==> src/rtl/serial_add_sequencer.sv <==
// serial_add_sequencer
// Bit-serial adder: one MUX-based full-adder cell is reused for WIDTH cycles,
// operands are consumed LSB-first and the sum is assembled MSB-in, shifting right.
// Operands arrive over a valid/ready handshake; the result leaves over another.

module serial_add_sequencer #(
  parameter int WIDTH = 8
) (
  input  logic             clk,
  input  logic             rst,
  input  logic             in_valid,
  output logic             in_ready,
  input  logic [WIDTH-1:0] a,
  input  logic [WIDTH-1:0] b,
  input  logic             cin,
  output logic             out_valid,
  input  logic             out_ready,
  output logic [WIDTH-1:0] sum,
  output logic             cout,
  output logic             ovf,
  output logic             busy
);

  // Counter is wide enough to hold WIDTH-1 without ever wrapping, even for WIDTH=1.
  localparam int CW = $clog2(WIDTH) + 1;
  localparam logic [CW-1:0] LAST_BIT = CW'(WIDTH - 1);

  typedef enum logic [1:0] {
    IDLE = 2'd0,
    RUN  = 2'd1,
    DONE = 2'd2
  } state_e;

  state_e          state_q, state_d;
  logic [WIDTH-1:0] a_sh_q, a_sh_d;
  logic [WIDTH-1:0] b_sh_q, b_sh_d;
  logic [WIDTH-1:0] sum_q, sum_d;
  logic            carry_q, carry_d;
  logic            cout_q, cout_d;
  logic            ovf_q, ovf_d;
  logic [CW-1:0]   cnt_q, cnt_d;

  logic            cell_p_s;
  logic            cell_sum_s;
  logic            cell_co_s;

  // Full-adder cell built from 2:1 muxes: propagate selects between carry and generate.
  function automatic logic [1:0] mux_full_add(input logic fa, input logic fb, input logic fc);
    logic p;
    logic s;
    logic co;
    p  = fa ^ fb;
    s  = fc ? ~p : p;
    co = p ? fc : fa;
    return {co, s};
  endfunction

  // Evaluate the shared cell on the current LSBs and the held carry.
  always_comb begin
    {cell_co_s, cell_sum_s} = mux_full_add(a_sh_q[0], b_sh_q[0], carry_q);
    cell_p_s = a_sh_q[0] ^ b_sh_q[0];
  end

  // Next-state and datapath control for the three-state sequencer.
  always_comb begin
    state_d = state_q;
    a_sh_d  = a_sh_q;
    b_sh_d  = b_sh_q;
    sum_d   = sum_q;
    carry_d = carry_q;
    cout_d  = cout_q;
    ovf_d   = ovf_q;
    cnt_d   = cnt_q;
    case (state_q)
      IDLE: begin
        if (in_valid) begin
          a_sh_d  = a;
          b_sh_d  = b;
          carry_d = cin;
          cnt_d   = '0;
          state_d = RUN;
        end else begin
          state_d = IDLE;
        end
      end
      RUN: begin
        // Operands shift right; new sum bit enters at the MSB so bit 0 lands last.
        a_sh_d  = a_sh_q >> 1;
        b_sh_d  = b_sh_q >> 1;
        sum_d   = sum_q >> 1;
        sum_d[WIDTH-1] = cell_sum_s;
        carry_d = cell_co_s;
        cnt_d   = cnt_q + CW'(1);
        if (cnt_q == LAST_BIT) begin
          // carry_q here is the carry into the MSB.
          cout_d  = cell_co_s;
          ovf_d   = carry_q ^ cell_co_s;
          state_d = DONE;
        end else begin
          state_d = RUN;
        end
      end
      DONE: begin
        if (out_ready) begin
          state_d = IDLE;
        end else begin
          state_d = DONE;
        end
      end
      default: begin
        state_d = IDLE;
      end
    endcase
  end

  // State and datapath registers; reset aborts any operation in flight.
  always_ff @(posedge clk or posedge rst) begin
    if (rst) begin
      state_q <= IDLE;
      a_sh_q  <= '0;
      b_sh_q  <= '0;
      sum_q   <= '0;
      carry_q <= 1'b0;
      cout_q  <= 1'b0;
      ovf_q   <= 1'b0;
      cnt_q   <= '0;
    end else begin
      state_q <= state_d;
      a_sh_q  <= a_sh_d;
      b_sh_q  <= b_sh_d;
      sum_q   <= sum_d;
      carry_q <= carry_d;
      cout_q  <= cout_d;
      ovf_q   <= ovf_d;
      cnt_q   <= cnt_d;
    end
  end

  // Handshake flags are pure decodes of the state register, so they are glitch-free.
  always_comb begin
    in_ready  = (state_q == IDLE);
    out_valid = (state_q == DONE);
    busy      = (state_q == RUN) || (state_q == DONE);
    sum       = sum_q;
    cout      = cout_q;
    ovf       = ovf_q;
  end

  // Propagate term is only observed inside the cell; keep it referenced.
  logic unused_s;
  assign unused_s = cell_p_s;

endmodule

==> config.mk <==
export PLATFORM = asap7
export DESIGN_NAME = serial_add_sequencer
export DESIGN_NICKNAME = d
export VERILOG_FILES = /design/src/rtl/serial_add_sequencer.sv
export SDC_FILE = /design/constraint.sdc
export NUM_CORES = 1
export LEC_CHECK = 0
export ABC_AREA = 1
export BUFFER_PORTS_ARGS = -buffer_cell BUFx2_ASAP7_75t_R
export CORE_MARGIN = 0.5
export CORE_UTILIZATION = 25
export CORNER = TC
export DETAILED_ROUTE_END_ITERATION = 12
export GPL_ROUTABILITY_DRIVEN = 0
export GPL_TIMING_DRIVEN = 1
export PLACE_DENSITY_LB_ADDON = 0.08
export SETUP_SLACK_MARGIN = 5.0
export SYNTH_ARGS = -nofsm -noshare
export SYNTH_HDL_FRONTEND = slang
export SYNTH_SLANG_ARGS = --single-unit
==> constraint.sdc <==
# times in ps, capacitances in fF
create_clock -name clk -period 270 [get_ports clk]
set_input_delay 27 -clock clk [delete_from_list [all_inputs] [get_ports clk]]
set_output_delay 27 -clock clk [all_outputs]
set_load 2 [all_outputs]
## After elaboration in Yosys (flattened, before gate mapping)

Index checks and enable logic that the tools add are counted.

- Bits in registers: 33
- Input port bits: 21
- Output and inout port bits: 13

- Add/sub/neg operators: 1
- Equality and inequality tests: 4
- Multiplexer cells: 14
- Bitwise operators: 3
- Reductions and logical operators: 5

Operators by type and width:

| kind | number |
|---|---|
| case mux 8 bit (2 select lines) | 2 |
| 2-to-1 mux 8 bit | 2 |
| case mux 4 bit (2 select lines) | 1 |
| case mux 2 bit (3 select lines) | 1 |
| adder 4 x 1 -> 4 bit (second input constant) | 1 |
| equality test 4 x 3 -> 1 bit (second input constant) | 1 |
| 2-to-1 mux 1 bit | 4 |
| 2-to-1 mux 2 bit | 2 |
| 2-to-1 mux 4 bit | 1 |
| AND reduction 2 bit | 2 |
| equality test 2 x 1 -> 1 bit (second input constant) | 1 |
| equality test 2 bit (second input constant) | 1 |
| zero test 2 bit | 1 |
| != test 2 bit (second input constant) | 1 |
| case mux 1 bit (2 select lines) | 1 |
| nonzero test 2 bit | 1 |
| XOR 1 bit | 2 |
| logical OR 1 bit | 1 |
| NOT 1 bit | 1 |

## Depth between registers and ports, before layout

Gate-level depths: netlist of the first run.

- Depth after elaboration: 3
- Mapped depth: 6

## Worst setup path after synthesis of the first run

No wires, ideal clock.

- Kind: register -> register
- From: register state_q[0]
- To: register cnt_q[3]
- Data arrival time: 193.2 ps
- Path slack: 48.1 ps
- Cell stages (with the launch flop): 7
- Path buffers: 2
- Period minus slack after synthesis: 221.9 ps
- Cells stage by stage: DFFASRHQNx1 > BUFx12f > INVx8 > OAI21x1 > BUFx6f > AOI21x1 > OAI21x1

- Longest elaborated chain between the ends: 3
- Elaborated cells on any way between the ends: 6

Ends and longest elaborated chain:

| what | RTL line | source |
|---|---|---|
| start: declaration | 34 | `state_e state_q, state_d;` |
| start signal: assignment | 128 | `state_q <= state_d;` |
| equality test 2 x 1 -> 1 bit / zero test 2 bit (equally long branches) | 74 | `case (state_q)` |
| nonzero test 2 bit (no line) / != test 2 bit (equally long branches) | n/a |  |
| AND reduction 2 bit (no line) | n/a |  |
| end signal: assignment | 135 | `cnt_q <= cnt_d;` |
| end: declaration | 41 | `logic [CW-1:0] cnt_q, cnt_d;` |

Several ways; a longest one is shown, not always the timed one.
A chain may end at the register's enable or synchronous reset.

## Worst setup path in the final report of the first run

- From: register state_q[0]
- To: output busy

- Longest elaborated chain between the ends: 2
- Elaborated cells on any way between the ends: 3

Ends and longest elaborated chain:

| what | RTL line | source |
|---|---|---|
| equality test 2 x 1 -> 1 bit / equality test 2 bit (equally long branches) | 143 | `busy = (state_q == RUN) \|\| (state_q == DONE);` |
| logical OR 1 bit (*) | 143 |  |
| end: declaration | 21 | `output logic busy` |

Mark *: on every way between the ends. The rest lies on a longest branch, timed or not.

==> metrics, run 1 <==
Root Driver=BUFx4; combinational share of power=55.7%; Worst EP arrival=227 ps; CTS tree=built; DRC=0; drt pass-1 iters=2; critical path startpoint category=flip-flop; Slowest cell on crit path=DFFASRHQNx1; sequential power share=33.1%; Worst path top cell family by delay=buffers and inverters; post-synthesis compound-gate area fraction=15.0%; Routed Antenna Nets=0; Synth Flop Type=DFFASRHQNx1; most frequent cells in the layout=INVx1 (49), BUFx2 (37), DFFASRHQNx1 (33), TIEHIx1 (33), NAND2x1 (23); endpoints failing hold=0; crit path time final=254 ps; Initial Utilization=25.7%; Slew headroom=66.9%; setup violators final=0; Slew @ Worst Pin=106 ps; synthesized instance count=205; period utilisation layout=94.0%; outcome=finished clean; required time worst endpoint=243 ps; clk_skew=3.20 ps; Sw Share=42.6%; commonest non-fill, non-tap cell in the layout=INVx1; Tot Pwr=0.857 mW; Layout Area Growth over Synthesis=23.2%; XOR/XNOR Fraction of Synth Area=1.11%; CP endpoint kind=output port; row cnt=39; Synth Cell Area=29.0 sq um; global route total overflow=0; nets@finish=301; HPWL after DPL=357 microns; share of flip-flops with an asynchronous set or reset=100%; ratio of cells with drive above 1 in the final layout=32.6%; vias per cell=5.06; Iter 0 DRT Violations=44; largest family of logic cells by synthesized area=simple AND/OR/NAND/NOR gates; die area=138 sq um; Worst VDD drop=6.08 mV; design area=35.7 sq um; slowest stage delay, CP=69 ps; Crit path buffers/inverters=4; Distinct cells, synth=26; htree depth=2; area share of fa/ha/maj cells after synthesis=0.705%; critical path, cell by cell=BUFx6f > INVx8 > NOR2x1 > INVx1 > NAND2x1 > BUFx2; Int Pwr=0.492 mW; # clock sinks=33; clock network power share=11.3%; CP Max Fanout=4; max_cap viols=0; largest net degree at the start of global routing=34; routed len/inst=1.41 microns; Synth warnings=1; register area share after synthesis=43.2%; Die Y=11.8 microns; Hold Path Class=input pin to flip-flop; Clock Latency Late Sink=54 ps; GRT Util Overall=4.89%; # IOs=34; CTS Buffer Depth=2; die width=11.8 microns; vias post-DR=1808; Num CTS Buffers=5; WL final=504 microns; first-pass GRT wire length=840 microns; final-report max-slew violation count=0; DP Area=34.5 sq um; core footprint=113 sq um; Lkg Pwr=23.7 nW; syn_area_per_cell=0.141 sq um; Reg clk slew, reported paths=21 ps; highest clock rate=3.94 GHz; ANT cells=0; NetSw=0.364 mW; RSZ-0062 raised after global routing=no; Simple-Gate Fraction of Synth Area=27.6%; Setup CP Type=flip-flop to output port; vias in the first global route=1761; I/O Buffers=33; TNS Setup=0 ps; PD cells=24000 nW/um^2; Yosys reg bits=33
routing by layer:
| metal | share of wire, % | global-route usage [%] | wire (microns) | vias up |
|---|---|---|---|---|
| M4 | 5.2 | 1.70 | 26 | 24 |
| M7 | 0 | 0 | 0 | - |
| M5 | 3.0 | 1.36 | 15 | 0 |
| M1 | - | - | - | 722 |
| M6 | 0 | 0 | 0 | 0 |
| M3 | 47 | 9.49 | 239 | 57 |
| M2 | 44 | 11.5 | 223 | 1005 |
logic make-up (layout without fill, tap and decap cells):
kind of cell | count (synthesis) | after routing
fa+ha+maj | 1 | 1
buf+inv | 60 | 102
flops | 33 | 33
simple gates | 73 | 73
other cells | 1 | 33
compound gates | 35 | 35
xor+xnor | 2 | 2
path summary, 6_finish.rpt:
check	start	end	slack, ps	depth (start not counted)
worst min register to register	cnt_q[3]	cnt_q[3]	63	1
max in group asynchronous	rst	a_sh_q[0]	235	3
worst max register to register	state_q[1]	carry_q	41	4
worst max-delay path	state_q[0]	busy	16	6
min in group asynchronous	rst	b_sh_q[2]	8	3
worst min-delay path	b[7]	b_sh_q[7]	6	3
tightest hold or removal path: cells and delay by family:
family,cells,cell delay [ps]
simple gates,1,15
buf+inv,1,15
compound gates,1,19
through the flow:
step | util (%) | instances | hold slack (ps) | setup WS [ps]
3_3_place_gp | 30.7 | 346 | 42.9 | 43.4
6_report | 31.7 | 357 | 5.92 | 16.1
3_5_place_dp | 30.7 | 346 | 42.5 | 41.7
2_1_floorplan | - | 237 | 23.4 | 48.1
4_1_cts | 31.7 | 357 | 4.71 | 13.7
5_1_grt | 31.7 | 357 | 3.79 | 7.82
final cells by class:
cell class | instances | area, sq um
Sequential cell | 33 | 12.5
Tie cell | 33 | 1.44
Tap cell | 78 | 2.27
Clock buffer | 7 | 0.758
Inverter | 51 | 2.36
Fill cell | 588 | 76.9
Multi-Input combinational cell | 111 | 12.8
Timing Repair Buffer | 44 | 3.47
power groups by stage:
stage | registers (mW) | clock network [mW] | logic, mW
floorplan | 0.280 | 0 | 0.431
global placement | 0.289 | 0 | 0.478
detailed placement | 0.289 | 0 | 0.478
CTS | 0.284 | 0.0999 | 0.486
global route | 0.289 | 0.104 | 0.506
finish | 0.283 | 0.0966 | 0.477
cell usage after synthesis (2+ instances only):
| master | number | area share [%] |
|---|---|---|
| AOI21x1 | 2 | 0.81 |
| NAND3x1 | 2 | 1.1 |
| OAI21x1 | 5 | 2.0 |
| OAI22x1 | 15 | 7.6 |
| BUFx2 | 2 | 0.50 |
| DFFASRHQNx1 | 33 | 43 |
| INVx1 | 49 | 7.4 |
| AND2x2 | 7 | 2.1 |
| BUFx6f | 4 | 2.0 |
| AO22x2 | 3 | 1.5 |
| XOR2x2 | 2 | 1.1 |
| AND2x4 | 9 | 4.5 |
| AO21x1 | 9 | 2.7 |
| NOR2x2 | 15 | 7.6 |
| AND3x1 | 2 | 0.60 |
| NAND2x1 | 23 | 6.9 |
| NOR2x1 | 14 | 4.2 |
sequential cells by signal, summed over array words and instances (netlist names):
signal,count
a_sh_q,8
b_sh_q,8
carry_q,1
cnt_q,4
cout,1
ovf,1
state_q,2
sum,8
repair_timing:
item / in CTS / in global routing
resized for setup: 1 / 0
setup buffers: 1 / 0
hold buffers: 3 / 0
hold endpoints to repair: 3 / 0
setup endpoints to repair: 1 / 0
Note: power is estimated with default switching activity, not from simulation.
==> run 2: changes to the inputs <==
CAP_MARGIN = 0   (was unset)
CORE_ASPECT_RATIO = 1.25   (was unset)
PLACE_DENSITY_LB_ADDON = unset   (was 0.08)
==> metrics, run 2 (same netlist as run 1, synthesis figures left out) <==
crit path time final=252 ps; DRC=0; critical path startpoint category=flip-flop; M4 WL post-DR=33 microns; # IOs=34; Worst VDD drop=4.61 mV; WHS=1.80 ps; HPWL after DPL=351 microns; outcome=finished clean; setup violators final=0; fin cells=368; CTS tree=built; RSZ-0062 raised after global routing=no; die width=10.6 microns; highest clock rate=3.96 GHz; ratio of cells with drive above 1 in the final layout=33.2%; combinational share of power=54.2%; WL M3=235 microns; Reg clk slew, reported paths=20 ps; Layout Area Growth over Synthesis=25.0%; Worst EP arrival=225 ps; ANT cells=0; Placed Cells=355; TNS Setup=0 ps; period utilisation layout=93.5%; I/O Buffers=33; Lkg Pwr=24.0 nW; Iter 0 DRT Violations=22; Routed Antenna Nets=0; Setup CP Type=flip-flop to output port; Clock Latency Late Sink=55 ps; global route total overflow=0; largest net degree at the start of global routing=25; max_cap viols=0; core footprint=114 sq um; vias per cell=4.89; endpoints failing hold=0; Die Y=13.0 microns; die area=138 sq um; Hold Path Class=input pin to asynchronous set/reset pin; htree depth=2; WL final=466 microns; GRT Util Overall=4.53%; vias post-DR=1801; nets@finish=301; Root Driver=BUFx4; required time worst endpoint=243 ps; CP endpoint kind=output port; first-pass GRT wire length=794 microns; Num CTS Buffers=5; most frequent cells in the layout=INVx1 (48), BUFx2 (38), DFFASRHQNx1 (33), TIEHIx1 (33), NAND2x1 (23); routed len/inst=1.27 microns; NetSw=0.368 mW; Int Pwr=0.509 mW; Initial Utilization=25.5%; Sw Share=42.0%; # clock sinks=33; CP Max Fanout=7; PD cells=24200 nW/um^2; clock network power share=13.4%; final-report max-slew violation count=0; row cnt=44; vias in the first global route=1836; sequential power share=32.4%; drt pass-1 iters=3; Top Metal Used=M5; CTS Buffer Depth=2; DRT M2 WL=179 microns; clk_skew=3.24 ps; Slew headroom=74.7%; Slew @ Worst Pin=80.9 ps; commonest non-fill, non-tap cell in the layout=INVx1
run 2: what timing repair did:
| item | CTS | global route |
|---|---|---|
| pin swaps | 0 | 0 |
| hold endpoints to repair | 12 | 0 |
| hold buffers | 4 | 0 |
| endpoints found under the setup margin | 1 | 1 |
| setup buffers | 1 | 0 |
| cloned | 0 | 0 |
| gates resized for setup | 1 | 1 |
run 2: final timing paths:
| check | endpoint | cells after the start | slack, ps | from |
|---|---|---|---|---|
| setup / recovery | busy | 3 | 18 | state_q[1] |
| setup reg to reg | carry_q | 4 | 36 | state_q[1] |
| hold / removal | sum[3] | 3 | 2 | rst |
| hold reg to reg | cnt_q[3] | 1 | 62 | cnt_q[3] |
| min in group clk | b_sh_q[7] | 3 | 6 | b[7] |
| max in group asynchronous | b_sh_q[4] | 4 | 180 | rst |
run 2: cell type report:
| type | count | area [sq um] |
|---|---|---|
| Clock buffer | 8 | 0.991 |
| Fill cell | 556 | 77.4 |
| Inverter | 51 | 2.38 |
| Multi-Input combinational cell | 111 | 12.8 |
| Sequential cell | 33 | 12.5 |
| Tap cell | 88 | 2.57 |
| Tie cell | 33 | 1.44 |
| Timing Repair Buffer | 44 | 3.46 |
run 2: power groups by stage:
stage | Combinational [mW] | Clock (mW) | Sequential [mW]
finish | 0.475 | 0.117 | 0.284
global route | 0.505 | 0.123 | 0.288
CTS | 0.482 | 0.118 | 0.284
detailed placement | 0.474 | 0 | 0.289
global placement | 0.470 | 0 | 0.288
floorplan | 0.431 | 0 | 0.280
run 2: critical path, stage by stage, from the launching register on:
cell and delay, ps:
DFFASRHQNx1 87, NAND2x2 43, NAND2x1 15, BUFx2 24
run 2: per-stage QoR:
stage                     setup WS, ps  instance area (sq um)  util, %  total power [mW]
after global routing              8.41                   36.2     31.9             0.916
after global placement            40.4                   34.7     30.6             0.758
after floorplan                   48.1                   30.4        -             0.711
after detailed placement          38.7                   34.7     30.6             0.763
after CTS                         12.9                   36.2     31.9             0.884
final                             17.6                   36.2     31.9             0.877
run 2: metal layers:
metal  GRT usage, %  up-vias
M6                0        0
M5             1.40        0
M3             9.18       74
M7                0        -
M2             9.95      981
M1                -      723
M4             1.51       23
==> run 3: changes to the inputs <==
BUFFER_PORTS_ARGS = -buffer_cell BUFx3_ASAP7_75t_R   (was -buffer_cell BUFx2_ASAP7_75t_R)
==> metrics, run 3 (same netlist as run 1, synthesis figures left out) <==
crit path time final=249 ps; Sw Share=42.2%; routed len/inst=1.26 microns; GRT Util Overall=4.52%; combinational share of power=56.3%; RSZ-0062 raised after global routing=no; DRT M2 WL=180 microns; WL final=460 microns; period utilisation layout=92.3%; endpoints failing hold=0; Layout Area Growth over Synthesis=25.7%; Hold Path Class=input pin to asynchronous set/reset pin; clk_skew=3.15 ps; setup violators final=0; drt pass-1 iters=2; Slew headroom=74.7%; max_cap viols=0; Iter 0 DRT Violations=34; slowest stage delay, CP=87 ps; sequential power share=32.8%; vias in the first global route=1822; TNS Setup=0 ps; commonest non-fill, non-tap cell in the layout=INVx1; M4 WL post-DR=29 microns; WHS=0.766 ps; htree depth=2; required time worst endpoint=243 ps; critical path startpoint category=flip-flop; Clock Latency Late Sink=54 ps; Worst EP arrival=222 ps; Int Pwr=0.501 mW; Setup CP Type=flip-flop to output port; Slew @ Worst Pin=81.0 ps; # IOs=34; Die Y=13.0 microns; HPWL after DPL=348 microns; Slowest cell on crit path=DFFASRHQNx1; vias post-DR=1819; vias per cell=4.97; largest net degree at the start of global routing=25; die width=10.6 microns; final-report max-slew violation count=0; core footprint=114 sq um; row cnt=44; Root Driver=BUFx4; ratio of cells with drive above 1 in the final layout=32.7%; clock network power share=10.9%; design area=36.4 sq um; Routed Antenna Nets=0; DRC=0; most frequent cells in the layout=INVx1 (48), BUFx3 (37), DFFASRHQNx1 (33), TIEHIx1 (33), NAND2x1 (23); nets@finish=301; first-pass GRT wire length=795 microns; global route total overflow=0; Initial Utilization=25.5%; CTS tree=built; outcome=finished clean; Worst VDD drop=5.96 mV; Num CTS Buffers=5; # clock sinks=33; Reg clk slew, reported paths=20 ps; CTS Buffer Depth=2; PD cells=23800 nW/um^2; DP Area=35.2 sq um; ANT cells=0; NetSw=0.366 mW; die area=138 sq um; highest clock rate=4.01 GHz; WL M3=231 microns; CP endpoint kind=output port; Lkg Pwr=24.9 nW; CP Max Fanout=7; critical path, cell by cell=NAND2x2 > NAND2x1 > BUFx3; I/O Buffers=33
==> run 3: metal layers <==
metal	part of all wire (%)	global-route usage [%]	vias to the layer above
M2	39	9.99	1004
M1	-	-	721
M6	0	0	0
M5	3.9	1.49	0
M7	0	0	-
M4	6.3	1.60	20
M3	50	8.95	74
==> run 3: cell type report <==
type / count / area (sq um)
clock buffers: 6 / 0.714
fillers: 556 / 77.2
inverters: 51 / 2.38
multi-input cells: 111 / 12.8
flip-flops and latches: 33 / 12.5
well taps: 88 / 2.57
tie cells: 33 / 1.44
repair buffers: 44 / 3.94
==> run 3: metrics by stage <==
| stage | power, mW | std cells | util (%) | setup slack, ps |
|---|---|---|---|---|
| final | 0.867 | 366 | 32.0 | 20.7 |
| after global routing | 0.905 | 366 | 32.0 | 9.01 |
| after CTS | 0.873 | 366 | 32.0 | 13.3 |
| after detailed placement | 0.774 | 355 | 31.0 | 39.1 |
| after global placement | 0.770 | 355 | 31.0 | 40.3 |
| after floorplan | 0.711 | 237 | - | 48.1 |
==> run 3: power groups by stage <==
stage / clock, mW / sequential, mW / combinational, mW
2_1_floorplan: 0 / 0.280 / 0.431
3_3_place_gp: 0 / 0.288 / 0.482
3_5_place_dp: 0 / 0.289 / 0.484
4_1_cts: 0.0959 / 0.285 / 0.493
5_1_grt: 0.100 / 0.289 / 0.516
6_report: 0.0942 / 0.284 / 0.488
==> run 3: repair_timing <==
item                                    4_1_cts  5_1_grt
hold endpoints to repair                     12        0
hold buffers                                  4        0
gates cloned                                  0        0
endpoints found under the setup margin        1        1
setup buffers                                 1        0
gates resized for setup                       1        1
==> run 3: path summary, 6_finish.rpt <==
kind | cells past startpoint | to | slack, ps | startpoint
max | 3 | busy | 21 | state_q[1]
min | 3 | sum[3] | 0.8 | rst
max reg2reg | 4 | carry_q | 38 | state_q[1]
min reg2reg | 1 | cnt_q[3] | 63 | cnt_q[3]
max in group asynchronous | 4 | b_sh_q[6] | 183 | rst
min in group clk | 3 | b_sh_q[7] | 5 | b[7]
==> run 3: worst max-delay path: cells and delay by family, from the launching register on <==
family | cells | cell delay (ps)
buffers and inverters | 1 | 21
and+or+nand+nor | 2 | 59
DFF | 1 | 87
